==> config.mk <==
export PLATFORM = asap7
export DESIGN_NAME = elastic_pipe_reg
export DESIGN_NICKNAME = d
export VERILOG_FILES = /design/src/rtl/elastic_pipe_reg.sv
export SDC_FILE = /design/constraint.sdc
export NUM_CORES = 1
export LEC_CHECK = 0
export BUFFER_PORTS_ARGS = -buffer_cell BUFx2_ASAP7_75t_R
export CORE_MARGIN = 1
export CORE_UTILIZATION = 41
export CORNER = TC
export CTS_CLUSTER_DIAMETER = 50
export DETAILED_ROUTE_END_ITERATION = 8
export GPL_ROUTABILITY_DRIVEN = 0
export HOLD_SLACK_MARGIN = 8.0
export PLACE_DENSITY_LB_ADDON = 0.05
export SETUP_SLACK_MARGIN = 15.0
export SKIP_CTS_REPAIR_TIMING = 1
export SLEW_MARGIN = 20
export SYNTH_ARGS = -nofsm -noshare
export SYNTH_HDL_FRONTEND = slang
export SYNTH_SLANG_ARGS = --single-unit
==> constraint.sdc <==
# times in ps, capacitances in fF
create_clock -name clk -period 720 [get_ports clk]
set_input_delay 72 -clock clk [delete_from_list [all_inputs] [get_ports clk]]
set_output_delay 72 -clock clk [all_outputs]
set_load 5 [all_outputs]
==> src/rtl/elastic_pipe_reg.sv <==
// Valid/ready pipeline of DEPTH two-entry skid stages; every ready is a flop output.
// DEPTH cycles in->out, 1 item/cycle unstalled; stalls absorb up to 2*DEPTH items, never drop or duplicate.
module elastic_pipe_reg #(
  parameter int WIDTH = 64,
  parameter int DEPTH = 2,
  parameter int CNT_W = (DEPTH == 0) ? 1 : $clog2(2 * DEPTH + 1)
) (
  input  logic             clk,
  input  logic             reset,
  input  logic             flush,
  input  logic             in_valid,
  input  logic [WIDTH-1:0] in_data,
  output logic             in_ready,
  output logic             out_valid,
  output logic [WIDTH-1:0] out_data,
  input  logic             out_ready,
  output logic [CNT_W-1:0] count
);

  if (DEPTH == 0) begin : g_pass
    logic pass_unused;
    assign pass_unused = ^{clk, flush};
    assign out_valid   = in_valid & ~reset;
    assign out_data    = in_data & ~{WIDTH{reset}};
    assign in_ready    = out_ready;
    assign count       = '0;
  end else begin : g_pipe
    // Chain index k is the input side of stage k; index DEPTH is the pipe output.
    logic [DEPTH:0]   vld_c;
    logic [DEPTH:0]   rdy_c;
    logic [WIDTH-1:0] dat_c [DEPTH+1];
    logic [CNT_W-1:0] count_q, count_d;
    logic             in_xfer, out_xfer;

    assign vld_c[0]     = in_valid;
    assign dat_c[0]     = in_data;
    assign rdy_c[DEPTH] = out_ready;

    for (genvar k = 0; k < DEPTH; k++) begin : g_stage
      logic             m_vld_q, m_vld_d, s_vld_q, s_vld_d;
      logic [WIDTH-1:0] m_dat_q, m_dat_d, s_dat_q, s_dat_d;
      logic             up_xfer, dn_take;

      assign up_xfer = vld_c[k] & ~s_vld_q;
      assign dn_take = m_vld_q & rdy_c[k+1];

      always_comb begin
        m_vld_d = m_vld_q;
        m_dat_d = m_dat_q;
        s_vld_d = s_vld_q;
        s_dat_d = s_dat_q;
        if (dn_take && s_vld_q) begin
          m_dat_d = s_dat_q;
          s_vld_d = 1'b0;
        end else if (dn_take || !m_vld_q) begin
          m_vld_d = up_xfer;
          if (up_xfer) m_dat_d = dat_c[k];
        end else if (up_xfer) begin
          s_vld_d = 1'b1;
          s_dat_d = dat_c[k];
        end
        if (flush) begin
          m_vld_d = 1'b0;
          s_vld_d = 1'b0;
        end
      end

      always_ff @(posedge clk) begin
        if (reset) begin
          m_vld_q <= 1'b0;
          s_vld_q <= 1'b0;
          m_dat_q <= '0;
          s_dat_q <= '0;
        end else begin
          m_vld_q <= m_vld_d;
          s_vld_q <= s_vld_d;
          m_dat_q <= m_dat_d;
          s_dat_q <= s_dat_d;
        end
      end

      assign vld_c[k+1] = m_vld_q;
      assign dat_c[k+1] = m_dat_q;
      assign rdy_c[k]   = ~s_vld_q;
    end

    assign in_ready  = rdy_c[0];
    assign out_valid = vld_c[DEPTH];
    assign out_data  = dat_c[DEPTH];

    assign in_xfer  = in_valid & in_ready;
    assign out_xfer = out_valid & out_ready;

    always_comb begin
      count_d = count_q + CNT_W'(in_xfer) - CNT_W'(out_xfer);
      if (flush) count_d = '0;
    end

    always_ff @(posedge clk) begin
      if (reset) count_q <= '0;
      else       count_q <= count_d;
    end

    assign count = count_q;
  end

endmodule
==> asap7_excerpts/config.mk <==
# Some lines of asap7/config.mk
# The design's config.mk overrides what is set with ?=.
export DONT_USE_CELLS          = *x1p*_ASAP7* *xp*_ASAP7*
export DONT_USE_CELLS          += SDF* ICG*
export IO_PLACER_H             ?= M4
export IO_PLACER_V             ?= M5
export PLACE_DENSITY ?= 0.60
export MIN_ROUTING_LAYER       ?= M2
export MIN_CLK_ROUTING_LAYER   ?= M4
export MAX_ROUTING_LAYER       ?= M7
==> asap7_excerpts/tech.lef <==
# Some lines of asap7/lef/asap7_tech_1x_201209.lef
LAYER M2
  TYPE ROUTING ;
  DIRECTION HORIZONTAL ;
  WIDTH 0.018 ;
  PITCH 0.045 0.036 ;
END M2
LAYER M3
  TYPE ROUTING ;
  DIRECTION VERTICAL ;
  PITCH 0.036 ;
  WIDTH 0.018 ;
END M3
LAYER M4
  TYPE ROUTING ;
  DIRECTION HORIZONTAL ;
  PITCH 0.048 ;
  WIDTH 0.024 ;
END M4
LAYER M5
  TYPE ROUTING ;
  DIRECTION VERTICAL ;
  PITCH 0.048 ;
  WIDTH 0.024 ;
END M5
LAYER M6
  TYPE ROUTING ;
  DIRECTION HORIZONTAL ;
  PITCH 0.064 ;
  WIDTH 0.032 ;
END M6
LAYER M7
  TYPE ROUTING ;
  DIRECTION VERTICAL ;
  PITCH 0.064 ;
  WIDTH 0.032 ;
  TYPE ROUTING ;
  DIRECTION VERTICAL ;
END M7
# Some lines of asap7/lef/asap7sc7p5t_28_R_1x_220121a.lef
SITE asap7sc7p5t
  CLASS CORE ;
  SIZE 0.054 BY 0.270 ;
END asap7sc7p5t
==> asap7_excerpts/setRC.tcl <==
# Some lines of asap7/setRC.tcl
# Resistance in kohm and capacitance in fF, per um of wire. Final timing uses extracted values instead.
set_layer_rc -layer M2 -resistance 4.62311E-02 -capacitance 1.84542E-01
set_layer_rc -layer M3 -resistance 3.63251E-02 -capacitance 1.53955E-01
set_layer_rc -layer M4 -resistance 2.03083E-02 -capacitance 1.89434E-01
set_layer_rc -layer M5 -resistance 1.93005E-02 -capacitance 1.71593E-01
set_layer_rc -layer M6 -resistance 1.18619E-02 -capacitance 1.76146E-01
set_layer_rc -layer M7 -resistance 1.25311E-02 -capacitance 1.47030E-01
set_wire_rc -signal -resistance 3.23151E-02 -capacitance 1.73323E-01
set_wire_rc -clock -resistance 5.13971E-02 -capacitance 1.44549E-01
==> asap7_excerpts/cells.lib <==
/* Parts of the Liberty data used for synthesis and timing (excerpt, values as in the source).
   Cells: for some kinds of gate, the type with the most total area after synthesis (run 1). It also
   covers part of the worst setup path after synthesis (run 1). Some of that path's arcs have their
   delay table, in full. Where several tables fit an arc's edges, the slowest sets its delay; tables
   that set no delay on this path are left out. The other tables are samples, cut to their first
   index points. Units and nominal conditions, the same in each file, are given once. Everything
   else is left out. */
/* asap7/lib/NLDM/asap7sc7p5t_INVBUF_RVT_TT_nldm_220122.lib.gz */
library (asap7sc7p5t_INVBUF_RVT_TT_nldm_211120) {
  delay_model : table_lookup;
  capacitive_load_unit (1,ff);
  leakage_power_unit : "1pW";
  time_unit : "1ps";
  voltage_unit : "1V";
  nom_temperature : 25;
  nom_voltage : 0.7;
  operating_conditions (PVT_0P7V_25C) {
    process : 1;
    temperature : 25;
    voltage : 0.7;
  }
  lu_table_template (delay_template_7x7_x1) {
    variable_1 : input_net_transition;
    variable_2 : total_output_net_capacitance;
  }
  cell (BUFx3_ASAP7_75t_R) {
    area : 0.08748;
    pin (Y) {
      direction : output;
      function : "A";
      max_capacitance : 92.16;
      timing () {
        related_pin : "A";
        timing_sense : positive_unate;
        timing_type : combinational;
        cell_fall (delay_template_7x7_x1) {
          index_1 ("5, 10, 20, 40, 80, 160, 320");
          index_2 ("1.44, 2.88, 5.76, 11.52, 23.04, 46.08, 92.16");
          values ( \
            "16.6395, 18.8667, 22.6254, 29.2754, 41.9648, 67.0208, 116.975", \
            "18.3329, 20.5664, 24.3236, 30.9962, 43.6936, 68.7655, 118.733", \
            "22.0225, 24.2364, 27.9728, 34.4761, 47.1618, 72.2073, 122.171", \
            "28.2286, 30.5576, 34.4179, 41.1153, 53.6814, 78.6843, 128.637", \
            "36.802, 39.3076, 43.3931, 50.3196, 63.009, 88.0221, 137.98", \
            "48.5232, 51.374, 55.7983, 62.9923, 75.8811, 100.929, 150.946", \
            "64.3952, 67.6884, 72.6856, 80.5673, 93.6845, 118.575, 168.232" \
          );
        }
      }
    }
    pin (A) {
      direction : input;
      capacitance : 0.62959;
      rise_capacitance : 0.62959;
      fall_capacitance : 0.629566;
    }
  }
}
/* asap7/lib/NLDM/asap7sc7p5t_OA_RVT_TT_nldm_211120.lib.gz */
library (asap7sc7p5t_OA_RVT_TT_nldm_211120) {
  lu_table_template (delay_template_7x7_x1) {
    variable_1 : input_net_transition;
    variable_2 : total_output_net_capacitance;
  }
  cell (OA211x2_ASAP7_75t_R) {
    area : 0.11664;
    leakage_power () {
      value : 158.446;
    }
    pin (Y) {
      direction : output;
      function : "(A1 * B * C) + (A2 * B * C)";
      max_capacitance : 92.16;
      timing () {
        related_pin : "B";
        timing_sense : positive_unate;
        timing_type : combinational;
        when : "(A1 * !A2 * C)";
        cell_rise (delay_template_7x7_x1) {
          index_1 ("5, 10, 20, 40, 80, 160, 320");
          index_2 ("1.44, 2.88, 5.76, 11.52, 23.04, 46.08, 92.16");
          values ( \
            "26.8818, 31.0281, 37.9467, 50.1632, 73.3095, 118.95, 209.947", \
            "28.1596, 32.3016, 39.224, 51.4423, 74.5994, 120.24, 211.237", \
            "30.5514, 34.6914, 41.607, 53.8302, 76.9886, 122.632, 213.629", \
            "35.2752, 39.3389, 46.2939, 58.5393, 81.6918, 127.335, 218.341", \
            "41.9264, 46.1961, 53.2508, 65.6439, 88.9359, 134.556, 225.561", \
            "51.2386, 55.7007, 62.8966, 75.3575, 98.6888, 144.629, 235.633", \
            "61.6495, 66.6284, 74.2375, 86.9493, 110.284, 155.894, 247.075" \
          );
        }
      }
    }
    pin (A1) {
      direction : input;
      capacitance : 0.488092;
      rise_capacitance : 0.483123;
      fall_capacitance : 0.488092;
    }
    pin (A2) {
      direction : input;
      capacitance : 0.516908;
      rise_capacitance : 0.516651;
      fall_capacitance : 0.516908;
    }
    pin (B) {
      direction : input;
      capacitance : 0.393812;
      rise_capacitance : 0.393812;
      fall_capacitance : 0.387549;
    }
    pin (C) {
      direction : input;
      capacitance : 0.404454;
      rise_capacitance : 0.404454;
      fall_capacitance : 0.395856;
    }
  }
}
/* asap7/lib/NLDM/asap7sc7p5t_SEQ_RVT_TT_nldm_220123.lib */
library (asap7sc7p5t_SEQ_RVT_TT_nldm_220123) {
  lu_table_template (delay_template_7x7) {
    variable_1 : input_net_transition;
    variable_2 : total_output_net_capacitance;
  }
  power_lut_template (passive_power_template_7x1) {
    variable_1 : input_transition_time;
  }
  cell (DFFHQNx1_ASAP7_75t_R) {
    area : 0.2916;
    leakage_power () {
      value : 229.737;
    }
    pin (QN) {
      direction : output;
      function : "IQN";
      max_capacitance : 46.08;
      timing () {
        related_pin : "CLK";
        timing_sense : non_unate;
        timing_type : rising_edge;
        cell_rise (delay_template_7x7) {
          index_1 ("5, 10, 20, 40, 80, 160, 320");
          index_2 ("0.72, 1.44, 2.88, 5.76, 11.52, 23.04, 46.08");
          values ( \
            "46.8856, 51.7585, 59.6949, 73.0025, 96.6372, 142.289, 233.065", \
            "48.6113, 53.4897, 61.4278, 74.7336, 98.3684, 144.016, 234.801", \
            "51.8696, 56.7494, 64.6866, 77.9935, 101.628, 147.28, 238.056", \
            "57.2704, 62.1524, 70.0953, 83.3979, 107.046, 152.682, 243.462", \
            "64.7174, 69.5804, 77.5282, 90.8352, 114.478, 160.117, 250.894", \
            "74.8327, 79.7006, 87.6505, 100.964, 124.6, 170.263, 261.046", \
            "88.0252, 92.9301, 100.866, 114.184, 137.832, 183.475, 274.383" \
          );
        }
      }
    }
    pin (CLK) {
      direction : input;
      capacitance : 0.474736;
      rise_capacitance : 0.474467;
      fall_capacitance : 0.474736;
      internal_power () {
        when : "(!D * !QN)";
        fall_power (passive_power_template_7x1) {
          index_1 ("5, 10");
          values ( \
            "0.573837, 0.570405" \
          );
        }
      }
    }
    pin (D) {
      direction : input;
      capacitance : 0.558822;
      rise_capacitance : 0.558822;
      fall_capacitance : 0.555706;
    }
    ff (IQN,IQNN) {
      clocked_on : "CLK";
      next_state : "!D";
    }
  }
}
/* asap7/lib/NLDM/asap7sc7p5t_SIMPLE_RVT_TT_nldm_211120.lib.gz */
library (asap7sc7p5t_SIMPLE_RVT_TT_nldm_211120) {
  power_lut_template (power_template_7x7_x1) {
    variable_1 : input_transition_time;
    variable_2 : total_output_net_capacitance;
  }
  cell (NAND2x1_ASAP7_75t_R) {
    area : 0.08748;
    leakage_power () {
      value : 91.2355;
    }
    pin (Y) {
      direction : output;
      function : "(!A) + (!B)";
      max_capacitance : 46.08;
      internal_power () {
        related_pin : "B";
        rise_power (power_template_7x7_x1) {
          index_1 ("5, 10");
          index_2 ("0.72, 1.44");
          values ( \
            "0.193895, 0.201608", \
            "0.186267, 0.19231" \
          );
        }
      }
    }
    pin (A) {
      direction : input;
      capacitance : 0.990183;
      rise_capacitance : 0.990183;
      fall_capacitance : 0.953971;
    }
    pin (B) {
      direction : input;
      capacitance : 0.990331;
      rise_capacitance : 0.988843;
      fall_capacitance : 0.990331;
    }
  }
}
### The excerpt's cells in the synthesized netlist (run 1)

Instances and area
* DFFHQNx1: number 263, area of all instances 76.691 um2
* NAND2x1: number 202, area of all instances 17.671 um2
* OA211x2: number 130, area of all instances 15.163 um2
* BUFx3: number 33, area of all instances 2.887 um2
* types not in the excerpt (28): number 575, area of all instances 54.252 um2
* all cells: number 1203, area of all instances 166.664 um2

### Worst setup path after synthesis (run 1), arc by arc

No wires, ideal clock.

* path type: register to register
* launch clock arrival: 0.0 ps

Arc by arc
* DFFHQNx1: arc CLK to QN, transitions rise to rise, slew at the input 0.0 ps, output load 10.40 fF, cell delay 90.3 ps
* NAND2x2: arc A to Y, transitions rise to fall, slew at the input 99.2 ps, output load 4.43 fF, cell delay 25.4 ps
* OR3x1: arc C to Y, transitions fall to fall, slew at the input 29.2 ps, output load 1.79 fF, cell delay 37.9 ps
* BUFx3: arc A to Y, transitions fall to fall, slew at the input 19.3 ps, output load 8.88 fF, cell delay 31.2 ps
* BUFx6f: arc A to Y, transitions fall to fall, slew at the input 24.3 ps, output load 9.90 fF, cell delay 27.5 ps
* NAND2x1: arc B to Y, transitions fall to rise, slew at the input 16.2 ps, output load 0.39 fF, cell delay 10.6 ps
* OA211x2: arc B to Y, transitions rise to rise, slew at the input 15.4 ps, output load 0.56 fF, cell delay 26.9 ps

* arrival time: 249.9 ps
* data required time: 699.9 ps
* path slack: 450.0 ps

==> flow_metrics.env, run 1 <==
export IMPL_outcome="completed"
export IMPL_worstSetupEndpoint="g_pipe.g_stage[1].s_dat_q[51]$_SDFFE_PP0P_"
export IMPL_peakVddDrop_uv=1128
export IMPL_synth_comb_area_leader="compound AO/OA/AOI/OAI gates"
export IMPL_worst_pin_slew_ps=235.4
export IMPL_viasPerCell=7.154
export IMPL_synth_adder_area_share_pct=0
export IMPL_slew_headroom_pct=26.44
export IMPL_crit_start="out_valid$_SDFFE_PP0P_"
export IMPL_clock_skew_ps=5.645
export IMPL_ys_types=32
export IMPL_netlist_area_um2=166.7
export IMPL_final_net_count=1427
export IMPL_syn_inst=1203
export IMPL_syn2layout_area_growth_pct=10.73
export IMPL_critical_path_peak_fanout=79
export IMPL_yosysSeqAreaShare_pct=46.02
export IMPL_vias=10930
export IMPL_finalCritPeriodShare_pct=58.24
export IMPL_grt_max_degree=84
export IMPL_ctsLongestPathBuffers=3
export IMPL_final_max_slew_viol_count=0
export IMPL_cp_end_kind="flop"
export IMPL_drtAntennaViolNets=0
export IMPL_startpoint_type="flop"
export IMPL_hpwl_um=1969
export IMPL_worstReg2RegEnd="g_pipe.g_stage[1].s_dat_q[51]$_SDFFE_PP0P_"
export IMPL_timing_rr_start="out_valid$_SDFFE_PP0P_"
export IMPL_cts_tree="done"
export IMPL_grt_pass1_wl_um=5286
export IMPL_drc_errors=0
export IMPL_synth_top_cells_by_area="DFFHQNx1 (46%), NAND2x1 (11%), OA211x2 (9.1%)"
export IMPL_first_global_vias=9902
export IMPL_cts_max_level=2
export IMPL_dieArea_um2=491.1
export IMPL_yosys_area_share_xor_xnor_pct=0
export IMPL_wl_per_cell_um=2.281
export IMPL_setup_tns_ps=0
export IMPL_final_util_pct=45.98
export IMPL_n_fill_cell=2056
export IMPL_overflow=0
export IMPL_top_layer="M6"
export IMPL_hp_class="input pin to flop"
export IMPL_wl_m4_um=215
export IMPL_n_antenna_cell=0
export IMPL_synth_top_area_share_pct=46.02
export IMPL_clkSinkCount=263
export IMPL_drt_iter0_drc=234
export IMPL_io_buffers=137
export IMPL_synth_compound_area_share_pct=21.77
export IMPL_io_pins=138
export IMPL_core_area_um2=401.4
export IMPL_yosysTopAreaCell="DFFHQNx1"
export IMPL_clock_latency_ps=95
export IMPL_clkTransAtPathRegs_ps=14
export IMPL_drt_wl_total_um=3485
export IMPL_grt_usage_pct=8.491
export IMPL_syn_avg_cell_area_um2=0.1385
export IMPL_die_h_um=22.16
export IMPL_cts_buffers=35
export IMPL_critical_path_class="flop to flop"
export IMPL_leakage_nw=174.4
export IMPL_ys_seq_elements=263
export IMPL_hold_depth=2
export IMPL_holdWs_ps=15.80
export IMPL_cp_arrival_ps=505
export IMPL_rrSetupSlack_ps=301
export IMPL_firstDrtPassIters=4
export IMPL_wl_m2_um=1541
export IMPL_wl_m3_um=1591
export IMPL_cp_required_ps=806
export IMPL_row_count=74
export IMPL_rsz0062_at_grt="false"
export IMPL_hold_viol=0
export IMPL_syn_num_nets=1272
export IMPL_power_density_nw_per_um2=4695
export IMPL_reg2reg_depth=5
export IMPL_clockRootBuffer="BUFx4"
export IMPL_fmax_mhz=2385
export IMPL_ys_warn_count=1
export IMPL_initial_utilization_pct=41.53
export IMPL_setup_viol=0
export IMPL_timing_max_cap_violations=0
export IMPL_min_period_ps=419.3
export IMPL_drive_gt1_share_pct=42.68
export IMPL_synth_simple_area_share_pct=20.31
export IMPL_die_w_um=22.16
-- Yosys cell counts (all sizes together) --
cell and count:
DFFHQN 263, NAND2 203, INV 201, OA211 130, BUF 99, AO32 72, NOR2 68, OR2 65
OA222 55, AO21 13, AND2 7, OA21 6, OR3 5, AND3 3, AOI211 3, AOI21 3
OAI21 2, AND4 1, AND5 1, AO211 1, NOR3 1, OR4 1
-- final cells by class --
cell class	count	area (µm²)	share of cell area, %
clock inverter	1	0.07290	0.03950
sequential	263	76.69	41.56
inverter	201	8.865	4.804
clock buffer	58	7.859	4.259
multi-input combinational	640	70.13	38.00
timing repair buffer	217	16.61	8.999
tap	148	4.316	2.339
-- through the flow --
step	instance area [µm²]	setup WS (ps)	std cells	power, mW
CTS	179.1	314.2	1459	0.8673
floorplan	166.7	450.0	1203	0.5098
global route	184.5	292.4	1528	0.8917
detailed placement	171.2	288.4	1400	0.5221
global placement	171.2	296.2	1400	0.5220
finish	184.5	300.7	1528	0.8664
-- where the power goes --
part / leakage [nW] / switching, mW / internal [mW]
sequential: 58.0 / 0.00800 / 0.446
combinational: 106 / 0.0323 / 0.0287
clock: 10.1 / 0.154 / 0.197
total: 174 / 0.195 / 0.671
-- routing by layer --
layer	global-route usage, %	up-vias
M4	2.299	131
M7	0	-
M1	-	4382
M3	15.99	427
M6	0	0
M2	20.78	5988
M5	2.646	3
-- state kept, by name (all words and copies together) (netlist names) --
signal and flops:
count 3, g_pipe.g_stage.s_dat_q 128, g_pipe.g_stage.m_vld_q 1, out_data 64
g_pipe.g_stage.s_vld_q 2, g_pipe.g_stage.m_dat_q 64, out_valid 1
-- worst min path at each step --
stage,endpoint,slack [ps],from
after floorplan,count[1]$_SDFF_PP0_,64,count[1]$_SDFF_PP0_
after global placement,count[1]$_SDFF_PP0_,68,count[1]$_SDFF_PP0_
after detailed placement,count[1]$_SDFF_PP0_,68,count[1]$_SDFF_PP0_
after CTS,g_pipe.g_stage[0].s_dat_q[28]$_SDFFE_PP0P_,3,in_data[28]
after global routing,out_data[45]$_SDFFE_PP0P_,8,reset
final,out_data[51]$_SDFFE_PP0P_,16,reset
-- critical path, stage by stage, from the launching register on --
cell and delay, ps:
DFFHQNx1 91, NOR2x2 27, AND3x2 119, BUFx10 75, NAND2x1 16, OA211x2 40
-- layout by cell type (no fill, tap or decap), types with 4 or more instances in the layout --
master and n:
AO21x1 13, OA222x2 55, DFFHQNx1 263, BUFx4 6, AND2x2 7, BUFx4f 5, OR2x2 65, BUFx3 9
OA211x2 130, INVx1 198, OR3x1 4, NOR2x2 42, NOR2x1 26, AO32x1 72, OA21x2 6, NAND2x1 202
BUFx8 32, BUFx2 218
-- kinds of logic (layout without fill, tap and decap cells) --
kind of cell / after synthesis / in the layout
flops: 263 / 263
buf+inv: 300 / 477
simple gates: 355 / 355
compound gates: 285 / 285
(Power assumes the default switching activity.)
==> run 2, diff against run 1 <==
==> constraint.sdc (replaced) <==
# times in ps, capacitances in fF
create_clock -name clk -period 420 [get_ports clk]
set_input_delay 42 -clock clk [delete_from_list [all_inputs] [get_ports clk]]
set_output_delay 42 -clock clk [all_outputs]
set_load 5 [all_outputs]
==> run 2 against run 1 <==
Compared with the run above: first-iteration DRC count rose by 8.5%; clock-buffer cell count down 6; register-to-register slack got worse by 210 ps; via count up 3.5%; worst setup slack worse by 210 ps; combinational power rose by 88%; critical endpoint is now out_data[36]$_SDFFE_PP0P_.
==> flow_metrics.env, run 2 (synthesis results as in run 1) <==
export IMPL_outcome="completed"
export IMPL_slowest_stage="DFFHQNx1"
export IMPL_die_h_um=22.16
export IMPL_hpwl_um=2019
export IMPL_drt_iter0_drc=254
export IMPL_clockRootBuffer="BUFx4"
export IMPL_top_register="g_pipe.g_stage.s_dat_q"
export IMPL_crit_start="g_pipe.g_stage[1].s_vld_q$_SDFFE_PP0P_"
export IMPL_peakVddDrop_uv=2250
export IMPL_timing_max_cap_violations=0
export IMPL_min_period_ps=325.1
export IMPL_dieArea_um2=491.1
export IMPL_setup_viol=0
export IMPL_slew_headroom_pct=49.30
export IMPL_syn2layout_area_growth_pct=14.12
export IMPL_cts_buffers=34
export IMPL_wl_m2_um=1525
export IMPL_power_density_nw_per_um2=7752
export IMPL_leakage_nw=181.3
export IMPL_min_delay_start="in_data[17]"
export IMPL_row_count=74
export IMPL_final_max_slew_viol_count=0
export IMPL_grt_max_degree=131
export IMPL_first_global_vias=9986
export IMPL_layout_setup_ws_ps=94.93
export IMPL_startpoint_type="flop"
export IMPL_critical_path_peak_fanout=29
export IMPL_drive_gt1_share_pct=45.64
export IMPL_worst_pin_slew_ps=162.2
export IMPL_viasPerCell=7.056
export IMPL_io_buffers=137
export IMPL_dp_cells=1405
export IMPL_fin_cells=1603
export IMPL_grt_usage_pct=8.500
export IMPL_firstDrtPassIters=4
export IMPL_crit_chain="INVx3 -> OR3x2 -> BUFx6f -> OA222x2 -> NOR2x2"
export IMPL_post_dp_cell_area_um2=172.2
export IMPL_cts_max_level=2
export IMPL_die_w_um=22.16
export IMPL_final_net_count=1508
export IMPL_grt_pass1_wl_um=5323
export IMPL_wl_per_cell_um=2.224
export IMPL_cts_tree="done"
export IMPL_hold_viol=0
export IMPL_ctsLongestPathBuffers=3
export IMPL_final_util_pct=47.39
export IMPL_initial_utilization_pct=41.53
export IMPL_clkTransAtPathRegs_ps=14
export IMPL_core_area_um2=401.4
export IMPL_slowest_delay_ps=87
export IMPL_dp_slack_ps=91.89
export IMPL_cp_arrival_ps=401
export IMPL_cp_required_ps=496
export IMPL_vias=11310
export IMPL_largest_reg_flops=128
export IMPL_finalCritPeriodShare_pct=77.40
export IMPL_final_cell_mix="BUFx2 (293), DFFHQNx1 (263), NAND2x1 (202)"
export IMPL_holdWs_ps=13.41
export IMPL_setup_tns_ps=0
export IMPL_clock_skew_ps=6.891
export IMPL_cp_end_kind="flop"
export IMPL_io_pins=138
export IMPL_clkSinkCount=263
export IMPL_hp_class="input pin to flop"
export IMPL_overflow=0
export IMPL_drt_wl_total_um=3565
export IMPL_final_common_cell="BUFx2"
export IMPL_n_antenna_cell=0
export IMPL_critical_path_class="flop to flop"
export IMPL_wl_m4_um=236
export IMPL_wl_m3_um=1678
export IMPL_rsz0062_at_grt="false"
export IMPL_clock_latency_ps=94
export IMPL_drc_errors=0
export IMPL_fmax_mhz=3076
export IMPL_timing_rr_start="g_pipe.g_stage[1].s_vld_q$_SDFFE_PP0P_"
export IMPL_stdcell_area_um2=190.2
export IMPL_drtAntennaViolNets=0
export IMPL_total_power_mw=1.474
[run 2: cell count changes in the layout (fill, tap and decap cells not counted)]
cell,before,now
BUFx12,1,0
BUFx2,218,293
BUFx6f,1,9
BUFx4f,5,4
BUFx3,9,5
INVx3,3,2
BUFx10,3,2
[run 2: cell type report]
cell class	count	area [µm²]
Tap cell	148	4.316
Fill cell	2082	211.2
Multi-Input combinational cell	640	70.13
Sequential cell	263	76.69
Timing Repair Buffer	299	22.82
Clock buffer	52	7.377
Inverter	201	8.865
[run 2: metal layers]
layer	global-route usage, %	part of all wire, %
M2	20.24	43
M3	16.61	47
M4	2.451	6.6
M5	2.281	3.5
M6	0	0
M7	0	0
[run 2: power breakdown]
part           leakage [nW]  switching, mW  internal, mW
combinational           114         0.0583        0.0568
clock                  9.53          0.261         0.320
sequential             58.0         0.0136         0.765
total                   181          0.332          1.14
[run 2: path summary, 6_finish.rpt]
check | slack [ps] | endpoint | depth (start not counted)
min | 13 | g_pipe.g_stage[0].m_dat_q[17]$_SDFFE_PP0P_ | 4
max reg2reg | 95 | out_data[36]$_SDFFE_PP0P_ | 5
max | 95 | out_data[36]$_SDFFE_PP0P_ | 5
min reg2reg | 65 | out_data[3]$_SDFFE_PP0P_ | 2
[run 2: worst max-delay path, delay by kind of cell, from the launching register on]
family / cells / cell delay (ps)
AOI/OAI and AO/OA: 1 / 48
buffers and inverters: 2 / 72
DFF: 1 / 87
and+or+nand+nor: 2 / 86
